### config.mk
export PLATFORM = ihp-sg13g2
export DESIGN_NAME = edge_detect_multi
export DESIGN_NICKNAME = d
export VERILOG_FILES = /design/src/rtl/edge_detect_multi.sv
export SDC_FILE = /design/constraint.sdc
export NUM_CORES = 1
export LEC_CHECK = 0
export BUFFER_PORTS_ARGS = -buffer_cell sg13g2_buf_2
export CORE_MARGIN = 24
export CORE_UTILIZATION = 37
export CTS_CLUSTER_DIAMETER = 100
export DETAILED_ROUTE_END_ITERATION = 8
export PLACE_DENSITY = 0.66
export SETUP_SLACK_MARGIN = 0.15
export SLEW_MARGIN = 5
export SYNTH_ARGS = -nofsm -noshare
export SYNTH_HDL_FRONTEND = slang
export SYNTH_SLANG_ARGS = --single-unit
### constraint.sdc
create_clock -name clk -period 1.4 [get_ports clk]
set_input_delay 0.07 -clock clk [delete_from_list [all_inputs] [get_ports clk]]
set_output_delay 0.07 -clock clk [all_outputs]
set_load 0.03 [all_outputs]
### src/rtl/edge_detect_multi.sv
// edge_detect_multi: multi-channel edge detector for asynchronous triggers.
// Each channel has a synchroniser, a glitch filter and a mode-qualified edge
// detector. The detector drives a one-cycle pulse, a sticky flag and a
// saturating event counter.
module edge_detect_multi #(
  parameter int NCH         = 4,
  parameter int SYNC_STAGES = 2,
  parameter int FILT_CYCLES = 3,
  parameter int CNT_W       = 8
) (
  input  logic               clk,
  input  logic               rst_n,
  input  logic [NCH-1:0]     trigger,
  input  logic [2*NCH-1:0]   mode,
  input  logic [NCH-1:0]     sticky_clr,
  input  logic               cnt_clr,
  output logic [NCH-1:0]     edge_pulse,
  output logic [NCH-1:0]     edge_sticky,
  output logic [NCH*CNT_W-1:0] edge_count
);

  localparam int              FW      = $clog2(FILT_CYCLES) + 1;
  localparam logic [FW-1:0]    FC_LAST = FW'(FILT_CYCLES - 1);
  localparam logic [FW-1:0]    FC_ONE  = FW'(1);
  localparam logic [CNT_W-1:0] CNT_MAX = {CNT_W{1'b1}};
  localparam logic [CNT_W-1:0] CNT_ONE = CNT_W'(1);

  genvar g;
  generate
    for (g = 0; g < NCH; g++) begin : g_ch
      logic [SYNC_STAGES-1:0] r_sync;
      logic                   r_filt;
      logic [FW-1:0]          r_fcnt;
      logic                   r_pulse;
      logic                   r_sticky;
      logic [CNT_W-1:0]       r_cnt;

      logic                   w_sync;
      logic [1:0]             w_mode;
      logic                   w_accept;
      logic                   w_qual;
      logic                   w_filt_nxt;
      logic [FW-1:0]          w_fcnt_nxt;
      logic                   w_sticky_nxt;
      logic [CNT_W-1:0]       w_cnt_nxt;

      assign w_sync = r_sync[SYNC_STAGES-1];
      assign w_mode = mode[2*g+1 -: 2];

      // Synchroniser chain: the raw input feeds only the first stage.
      always_ff @(posedge clk or negedge rst_n) begin
        if (!rst_n) begin
          r_sync <= '0;
        end else begin
          r_sync <= {r_sync[SYNC_STAGES-2:0], trigger[g]};
        end
      end

      // Glitch filter, edge qualification and next-state for pulse/sticky/count.
      always_comb begin
        w_accept     = 1'b0;
        w_filt_nxt   = r_filt;
        w_fcnt_nxt   = '0;
        w_qual       = 1'b0;
        w_sticky_nxt = r_sticky;
        w_cnt_nxt    = r_cnt;

        // A level change is accepted only after FILT_CYCLES consecutive
        // synced cycles that disagree with the filtered level.
        if (w_sync != r_filt) begin
          if (r_fcnt >= FC_LAST) begin
            w_accept   = 1'b1;
            w_filt_nxt = w_sync;
            w_fcnt_nxt = '0;
          end else begin
            w_fcnt_nxt = r_fcnt + FC_ONE;
          end
        end else begin
          w_fcnt_nxt = '0;
        end

        // The new level tells the polarity: 1 means rising, 0 means falling.
        case (w_mode)
          2'b01:   w_qual = w_accept & w_sync;
          2'b10:   w_qual = w_accept & ~w_sync;
          2'b11:   w_qual = w_accept;
          default: w_qual = 1'b0;
        endcase

        // Set wins over clear so that no event is lost.
        if (w_qual) begin
          w_sticky_nxt = 1'b1;
        end else if (sticky_clr[g]) begin
          w_sticky_nxt = 1'b0;
        end else begin
          w_sticky_nxt = r_sticky;
        end

        // A clear that coincides with an edge leaves the count at one.
        // Otherwise the count saturates.
        if (w_qual) begin
          if (cnt_clr) begin
            w_cnt_nxt = CNT_ONE;
          end else if (r_cnt == CNT_MAX) begin
            w_cnt_nxt = r_cnt;
          end else begin
            w_cnt_nxt = r_cnt + CNT_ONE;
          end
        end else if (cnt_clr) begin
          w_cnt_nxt = '0;
        end else begin
          w_cnt_nxt = r_cnt;
        end
      end

      // Per-channel state: filtered level, filter counter and outputs.
      always_ff @(posedge clk or negedge rst_n) begin
        if (!rst_n) begin
          r_filt   <= 1'b0;
          r_fcnt   <= '0;
          r_pulse  <= 1'b0;
          r_sticky <= 1'b0;
          r_cnt    <= '0;
        end else begin
          r_filt   <= w_filt_nxt;
          r_fcnt   <= w_fcnt_nxt;
          r_pulse  <= w_qual;
          r_sticky <= w_sticky_nxt;
          r_cnt    <= w_cnt_nxt;
        end
      end

      assign edge_pulse[g]                   = r_pulse;
      assign edge_sticky[g]                  = r_sticky;
      assign edge_count[CNT_W*g +: CNT_W]    = r_cnt;
    end
  endgenerate

endmodule

======== Yosys cells after proc, flatten, opt, wreduce, memory -nomap -nowiden ========
Cells that the tools add are included.
operators by class
  $add $sub $neg .......................... 8
  magnitude comparators ................... 4
  equality and inequality tests ........... 24
  mux-type cells .......................... 41
  bitwise logic cells ..................... 12
  reduce and logical (&&, ||, !) cells .... 16
operators by type and width
  kind                 number
  $mux 8               13
  $add 8x1->8 const B  4
  $eq 8x8->1 const B   4
  $mux 3               8
  $eq 2x2->1 const B   8
  $mux 1               16
  $reduce_and 2->1     8
  $reduce_bool 2->1    8
  $add 3x1->3 const B  4
  $ge 3x2->1 const B   4
  $pmux 1 s3           4
  $and 1x1->1          8
  $eq 2x1->1 const B   4
  $ne 2x2->1 const B   4
  $ne 1x1->1           4
  $not 1->1            4
word-level totals
  flip-flop bits (word level) ............. 64
  input bits .............................. 19
  output and inout port bits .............. 40
  word-level logic and storage cells ...... 129

======== Longest topological paths before layout ========
Gate-level depths: netlist (run 1).
  depth after elaboration ................. 7
  mapped depth ............................ 5
  depth with buffers taken out ............ 5

======== Least setup slack after synthesis (run 1) ========
OpenSTA, ideal clock, no wires.
  path type ............................... register -> register
  start ................................... reg g_ch[2].r_cnt[0]
  end ..................................... reg g_ch[2].r_cnt[5]
  library setup time ...................... 138 ps
  arrival ................................. 831 ps
  data required time ...................... 1262 ps
  slack ................................... 431 ps
  cell stages (with the launch flop) ...... 5
  buffers on the path ..................... 0
  period minus slack after synthesis ...... 969 ps
  cells stage by stage .................... dfrbpq_1 nand4_1 a21oi_2 nand3_1 a221oi_1
on the way
  longest elaborated chain between the ends .. 4
  elaborated cells on any way between the ends .. 7
  classes of those cells .................. 1 x add/sub; 2 x eq/ne; 3 x mux; 1 x reduce/logical
RTL lines
  item                      line  source
  start: declaration        36    logic [CNT_W-1:0] r_cnt;
  start signal: assignment  129   r_cnt <= w_cnt_nxt;
  $add 8x1->8               107   w_cnt_nxt = r_cnt + CNT_ONE;
  $mux 8                    104   end else if (r_cnt == CNT_MAX) begin
  $mux 8                    102   if (cnt_clr) begin
  $mux 8                    101   if (w_qual) begin
Parallel ways exist; a longest one is shown, timed or not. The select of a mux whose other input is x is not followed.
A chain may end at the register's enable or synchronous reset.

======== Worst setup path in the final report (run 1) ========
  start ................................... reg g_ch[2].r_sync[1]
  end ..................................... reg g_ch[2].r_cnt[5]
on the way
  longest elaborated chain between the ends .. 6
  elaborated cells on any way between the ends .. 9
  classes of those cells .................. 1 x eq/ne; 3 x mux; 3 x bitwise; 2 x reduce/logical
RTL lines
  item                                   line    source
  start: declaration                     31      logic [SYNC_STAGES-1:0] r_sync;
  start signal: assignment               55      r_sync <= {r_sync[SYNC_STAGES-2:0], trigger[g]};
  $ne 1x1->1                             70      if (w_sync != r_filt) begin
  $mux 1                                 70
  $and 1x1->1, on equally long branches  85, 84
  $pmux 1 s3 (*)                         83      case (w_mode)
  $reduce_bool 2->1 (no line)            n/a
  $reduce_and 2->1 (no line)             n/a
Mark *: on every way between the ends. The rest lies on a longest branch, timed or not.

==> results of run 1 <==
## report_power, final
group	internal [mW]	switching [mW]
registers	2.64	0.132
logic	0.210	0.223
clock network	0.868	0.488
total	3.72	0.842
## sequential cells by signal, indices dropped and copies added (netlist names)
name / cells
g_ch.r_sticky: 4
g_ch.r_sync: 8
g_ch.r_cnt: 32
g_ch.r_filt: 4
g_ch.r_fcnt: 8
g_ch.r_pulse: 4
## cell type report
class	instances	area [um^2]
Clock buffer	17	392
Clock inverter	4	21.8
Fill cell	748	6580
Inverter	24	131
Multi-Input combinational cell	170	1760
Sequential cell	60	2940
Timing Repair Buffer	83	800
## logic make-up after synthesis
kind of cell / synth area share, %
buf+inv: 4.28
compound gates: 11.2
xor+xnor: 1.18
mux: 2.95
simple gates: 20.6
flops: 59.8
## cells in the mapped netlist, drive strengths merged
cell type	number
and4	7
o21ai	11
and3	4
nor4	1
dfrbpq	60
a221oi	4
a21oi	35
nor2b	7
nand2	9
mux2	8
and2	4
nor2	9
nand4	8
inv	24
nand3b	8
nor3	27
a21o	4
buf	11
nand2b	3
nand3	15
xnor2	4
or2	1
or3	1
## worst max-delay path: stages (launching register included)
cell and delay, ns:
dfrbpq_1 0.22, nand3b_1 0.21, a21oi_2 0.17, buf_1 0.16, nand3_1 0.11, a221oi_1 0.13
## worst paths after layout
path                       slack [ns]  depth (start not counted)              start                 to
min in group asynchronous        0.28                          2              rst_n  g_ch[0].r_fcnt[0]
setup reg to reg                 0.26                          5  g_ch[2].r_sync[1]   g_ch[2].r_cnt[5]
setup / recovery                 0.26                          5  g_ch[2].r_sync[1]   g_ch[2].r_cnt[5]
hold reg to reg                  0.19                          0  g_ch[0].r_sync[0]  g_ch[0].r_sync[1]
hold / removal                   0.05                          3            mode[6]    g_ch[3].r_pulse
max in group asynchronous        0.59                          4              rst_n   g_ch[2].r_cnt[0]
## layer usage
layer | share of wire, % | wire length [um] | track usage (%)
Metal2 | 54 | 4870 | 12.1
Metal4 | 1.1 | 101 | 0.0342
Metal5 | 0 | 0 | 0
Metal3 | 45 | 4130 | 8.15
## stage by stage
stage | instances | instance area, um^2 | power (mW) | hold WS [ns]
after global routing | 358 | 6050 | 4.75 | 0.0295
after CTS | 358 | 6050 | 4.61 | 0.0387
final | 358 | 6050 | 4.56 | 0.0517
after detailed placement | 327 | 5470 | 3.22 | 0.161
after floorplan | 265 | 4910 | 3.06 | 0.102
after global placement | 327 | 5470 | 3.20 | 0.161
## what timing repair did
| item | CTS | global route |
|---|---|---|
| hold buffers | 10 | 0 |
| setup buffers | 0 | 0 |
| endpoints found under the hold margin | 13 | 0 |
==> flow_summary.yaml, run 1 <==
die:
  die_area_mm2: 0.0266
  core_area_mm2: 0.0126
  die_h_um: 163
  die_w_um: 163
  taps: 0
  rows: 29
  io_pins: 59
  initial_core_util_pct: 38.9
route:
  routed_via_density: 6.11
  detail-route-antenna-nets: 0
  drtPass1Iterations: 4
  routedWlPerCell_um: 25.4
  drc: 0
  drt_wl_total_mm: 9.10
  drt-initial-drc-count: 153
  vias: 2187
status:
  violations: "max-fanout violations"
  status: "finished, violations left"
sta:
  fmax_mhz: 878
  drv_fanout: 1
  tightest_slew_ns: 0.243
  worst_slack_ns: 0.261
  tns_ns: 0
  rsz0062_at_grt: "no"
  clock-skew-final_ns: 0.00401
  timing.final.crit_share_pct: 81.3
  hold_viol: 0
  fin_crit_ns: 1.14
  slew_headroom_pct: 90.3
  finalMaxSlewViolations: 0
  setup_viol: 0
logic_synthesis:
  ys_types: 24
  ys_ff_latch: 60
  yosys-top-cells-area: "dfrbpq_1, a21oi_1, nor3_1"
  synthesis.nets: 284
  avgSynthCellArea_um2: 18.5
  synth_seq_area_share_pct: 59.8
  yosys.area.top_type: "dfrbpq_1"
  synth_top_cell_area_share_pct: 59.8
  synth_cells: 265
  ys_warn_count: 1
  syn_area_mm2: 0.00491
power:
  powerDensity_mw_per_mm2: 754
  ir_drop_uv: 6090
  p_leak_nw: 442
global_route:
  grt_max_degree: 17
  grt_pass1_wl_mm: 14.6
  grt_pass1_vias: 2272
  grt_usage_pct: 4.96
  antenna_found_initial: 0
  overflow: 0
clocking:
  h-tree-depth: 4
  clock_latency_ns: 0.33
  ctsRootBufferMaster: "buf_4"
  cts.clk_slew.worst_paths_ns: 0.03
  cts_tree: "built"
  numClockSinks: 60
  cts_buffer_depth: 2
  cts_resized: 0
  cts_buffers: 17
setup_path:
  cp-start-kind: "register"
  critPathKind: "reg2reg"
  worstPathRequired_ns: 1.59
  path_max_fanout: 6
  arrival_ns: 1.33
  cp-end-kind: "register"
placed_design:
  dp_worst_setup_slack_ns: 0.301
  gp_congestion: 0.519
  dp.final_hpwl_mm: 6.81
  port_buffers: 58
cells_and_area:
  fin_util_pct: 47.9
  finalNetCount: 375
  syn_to_final_growth_pct: 23.1
  final_cell_mix: "dfrbpq_1, buf_2, a21oi_1"
  final_common_cell: "dfrbpq_1"
  antenna_cells: 0
  drive_gt1_share_pct: 22.3
job:
  cap_violations: 0
hold_path:
  hold_path_class: "in2reg"
(Power assumes the default switching activity.)
==> run 2: changes to the inputs <==
--- a/config.mk
+++ b/config.mk
@@ -5,12 +5,13 @@
 export SDC_FILE = /design/constraint.sdc
 export NUM_CORES = 1
 export LEC_CHECK = 0
+export ABC_AREA = 1
 export BUFFER_PORTS_ARGS = -buffer_cell sg13g2_buf_2
 export CORE_MARGIN = 24
 export CORE_UTILIZATION = 37
 export CTS_CLUSTER_DIAMETER = 100
 export DETAILED_ROUTE_END_ITERATION = 8
-export PLACE_DENSITY = 0.66
+export PLACE_DENSITY = 0.68
 export SETUP_SLACK_MARGIN = 0.15
 export SLEW_MARGIN = 5
 export SYNTH_ARGS = -nofsm -noshare
==> constraint.sdc (replaced) <==
create_clock -name clk -period 0.9 [get_ports clk]
set_input_delay 0.045 -clock clk [delete_from_list [all_inputs] [get_ports clk]]
set_output_delay 0.045 -clock clk [all_outputs]
set_load 0.03 [all_outputs]
==> run 2 against run 1 <==
- the run ends with max-fanout violations, negative setup slack unresolved
- register-to-register slack got worse by 0.39 ns
- largest cell class unchanged
- global-route usage rose by 0.64 points
- synthesized cell count rose by 18%
- critical endpoint is now g_ch[1].r_cnt[3]
==> flow_summary.yaml, run 2 <==
logic_synthesis:
  synthMostInstantiatedCell: "nand2_1"
  yosys-top-cells-count: "nand2_1, dfrbpq_1, inv_1"
  yosys-top-cells-area: "dfrbpq_1, nand2_1, nand3_1"
  ys_warn_count: 1
  synth_seq_area_share_pct: 59.1
  synthFlopType: "dfrbpq_1"
  synth_top_cell_area_share_pct: 59.1
  yosys.area.top_type: "dfrbpq_1"
  avgSynthCellArea_um2: 15.8
  syn_area_mm2: 0.00497
  ys_ff_latch: 60
  ys_types: 17
  synth_cells: 314
  synthesis.nets: 333
power:
  pwr-share-clk_pct: 28.5
  switching_share_pct: 20.2
  p_int_mw: 6.39
  ir_drop_uv: 14400
  combPwrFrac_pct: 18.2
  p_sw_mw: 1.62
  power_mw: 8.01
  p_leak_nw: 405
  powerDensity_mw_per_mm2: 1010
  seqPwrFrac_pct: 53.2
clocking:
  clock_latency_ns: 0.34
  cts.clk_slew.worst_paths_ns: 0.03
  ctsRootBufferMaster: "buf_4"
  cts_buffer_depth: 2
  ctsHoldBuffers: 9
  numClockSinks: 60
  cts_buffers: 17
  h-tree-depth: 4
  cts_tree: "built"
sta:
  hold_viol: 0
  fin_crit_ns: 1.03
  fmax_mhz: 968
  drv_fanout: 1
  setup_viol: 36
  rsz0062_at_grt: "yes"
  finalMaxSlewViolations: 0
  worst_slack_ns: -0.133
  slew_headroom_pct: 89.1
  timing.final.crit_share_pct: 115
  tightest_slew_ns: 0.274
  fin_hold_ws_ns: 0.00466
  clock-skew-final_ns: 0.00656
global_route:
  grt_pass1_vias: 2529
  grt_pass1_wl_mm: 16.4
  grt_usage_pct: 5.60
  overflow: 0
  antenna_found_initial: 0
  grt_max_degree: 17
cells_and_area:
  top_regs: "g_ch.r_cnt x32, g_ch.r_fcnt x8, g_ch.r_sync x8"
  final_cell_area_mm2: 0.00794
  drive_gt1_share_pct: 39.7
  stdcell_count: 494
  largest_reg_flops: 32
  final_common_cell: "buf_1"
  final_cell_mix: "buf_1, nand2_1, buf_8"
  finalNetCount: 501
  top_register: "g_ch.r_cnt"
  num-fill-cells: 683
  antenna_cells: 0
  syn_to_final_growth_pct: 59.7
die:
  taps: 0
  die_area_mm2: 0.0269
  io_pins: 59
  die_w_um: 164
  die_h_um: 164
  core_area_mm2: 0.0131
  rows: 30
  initial_core_util_pct: 37.9
placed_design:
  dp.final_hpwl_mm: 7.27
  dpl_cell_area_mm2: 0.00582
  port_buffers: 58
  gp_congestion: 0.484
  placed_cells: 412
  dp_worst_setup_slack_ns: -0.0626
setup_path:
  arrival_ns: 1.25
  cp-start-kind: "register"
  crit_path_frequent_cell: "nand2_2"
  worstPathRequired_ns: 1.12
  path_max_fanout: 4
  crit_path_cell_trace: "nand3_1 -> nor3_2 -> nand4_1 -> nand2_2 -> buf_4 -> nand2_2 -> nand2_2"
  critPathBufInv: 1
  cp-end-kind: "register"
  critPathKind: "reg2reg"
  max_stage_delay_ns: 0.20
  cp_top_family: "simple AND/OR/NAND/NOR gates"
  critPathSlowestCell: "dfrbpq_2"
route:
  drt_wl_total_mm: 11.1
  drt-initial-drc-count: 141
  drtPass1Iterations: 4
  drc: 0
  detail-route-antenna-nets: 0
  routedWlPerCell_um: 22.4
  routed_via_density: 5.10
  vias: 2520
job:
  cap_violations: 0
status:
  status: "finished, violations left"
  violations: "max-fanout violations, negative setup slack"
hold_path:
  hold_path_class: "in2reg"
==> run 2: cell count changes in the layout (fill, tap and decap cells not counted), moves of 13 or more <==
cell | previous run | this run
inv_1 | 28 | 43
buf_2 | 59 | 46
buf_16 | 0 | 13
nand2_2 | 0 | 31
nand2b_1 | 3 | 20
a21oi_1 | 31 | 0
nor3_1 | 27 | 1
dfrbpq_1 | 60 | 28
nand2_1 | 9 | 57
buf_8 | 16 | 48
dfrbpq_2 | 0 | 32
nand3_1 | 15 | 36
buf_1 | 14 | 64
==> run 2: path summary, 6_finish.rpt <==
| kind | start | to | slack, ns | cells past startpoint |
|---|---|---|---|---|
| min in group asynchronous | rst_n | g_ch[0].r_cnt[7] | 0.06 | 2 |
| max in group asynchronous | rst_n | g_ch[1].r_cnt[3] | 0.49 | 4 |
| hold / removal | cnt_clr | g_ch[0].r_cnt[7] | 0.005 | 4 |
| hold reg to reg | g_ch[3].r_sync[0] | g_ch[3].r_sync[1] | 0.19 | 0 |
| setup / recovery | g_ch[1].r_cnt[2] | g_ch[1].r_cnt[3] | -0.13 | 7 |
| setup reg to reg | g_ch[1].r_cnt[2] | g_ch[1].r_cnt[3] | -0.13 | 7 |
==> run 2: through the flow <==
stage / TNS (ns) / util, %
6_report: -1.91 / 60.5
5_1_grt: -4.69 / 60.5
4_1_cts: -0.254 / 53.9
3_5_place_dp: -0.976 / 44.4
3_3_place_gp: -0.172 / 44.3
2_1_floorplan: -0.752 / -
==> run 2: layout make-up <==
type                       instances  area (um^2)  share of cell area [%]
clock inverter                     4         21.8                   0.274
sequential                        60         3000                    37.7
multi-input combinational        196         1810                    22.8
inverter                          49          288                    3.63
clock buffer                      27          464                    5.85
timing repair buffer             158         2360                    29.7
==> run 2: timing repair <==
action	4_1_cts	5_1_grt
gates resized for setup	92	85
pin swaps	32	33
endpoints found under the hold margin	11	2
cloned	0	0
endpoints found under the setup margin	62	78
setup buffers	17	25
==> run 2: tightest hold or removal path, delay by kind of cell <==
kind            cells  cell delay, ns
buf+inv             2            0.15
simple gates        1            0.07
compound gates      1            0.04
==> run 2: logic make-up after synthesis <==
family | count (synthesis) | share of synthesized area (%)
buffers and inverters | 58 | 6.86
AND/OR/NAND/NOR | 176 | 29.9
AO/OA/AOI/OAI | 16 | 2.92
flip-flops | 60 | 59.1
XOR/XNOR | 4 | 1.17
==> run 2: power by group through the flow <==
| stage | combinational [mW] | sequential (mW) | clock, mW |
|---|---|---|---|
| after floorplan | 0.464 | 4.31 | 0 |
| after global placement | 0.852 | 4.25 | 0 |
| after detailed placement | 0.872 | 4.26 | 0 |
| after CTS | 1.15 | 4.24 | 2.34 |
| after global routing | 1.60 | 4.29 | 2.49 |
| final | 1.46 | 4.26 | 2.28 |
==> run 2: routing by layer <==
| layer | wire, um | global-route usage [%] |
|---|---|---|
| Metal2 | 6380 | 14.6 |
| Metal4 | 296 | 0 |
| Metal3 | 4380 | 8.49 |
| Metal5 | 0 | 0 |
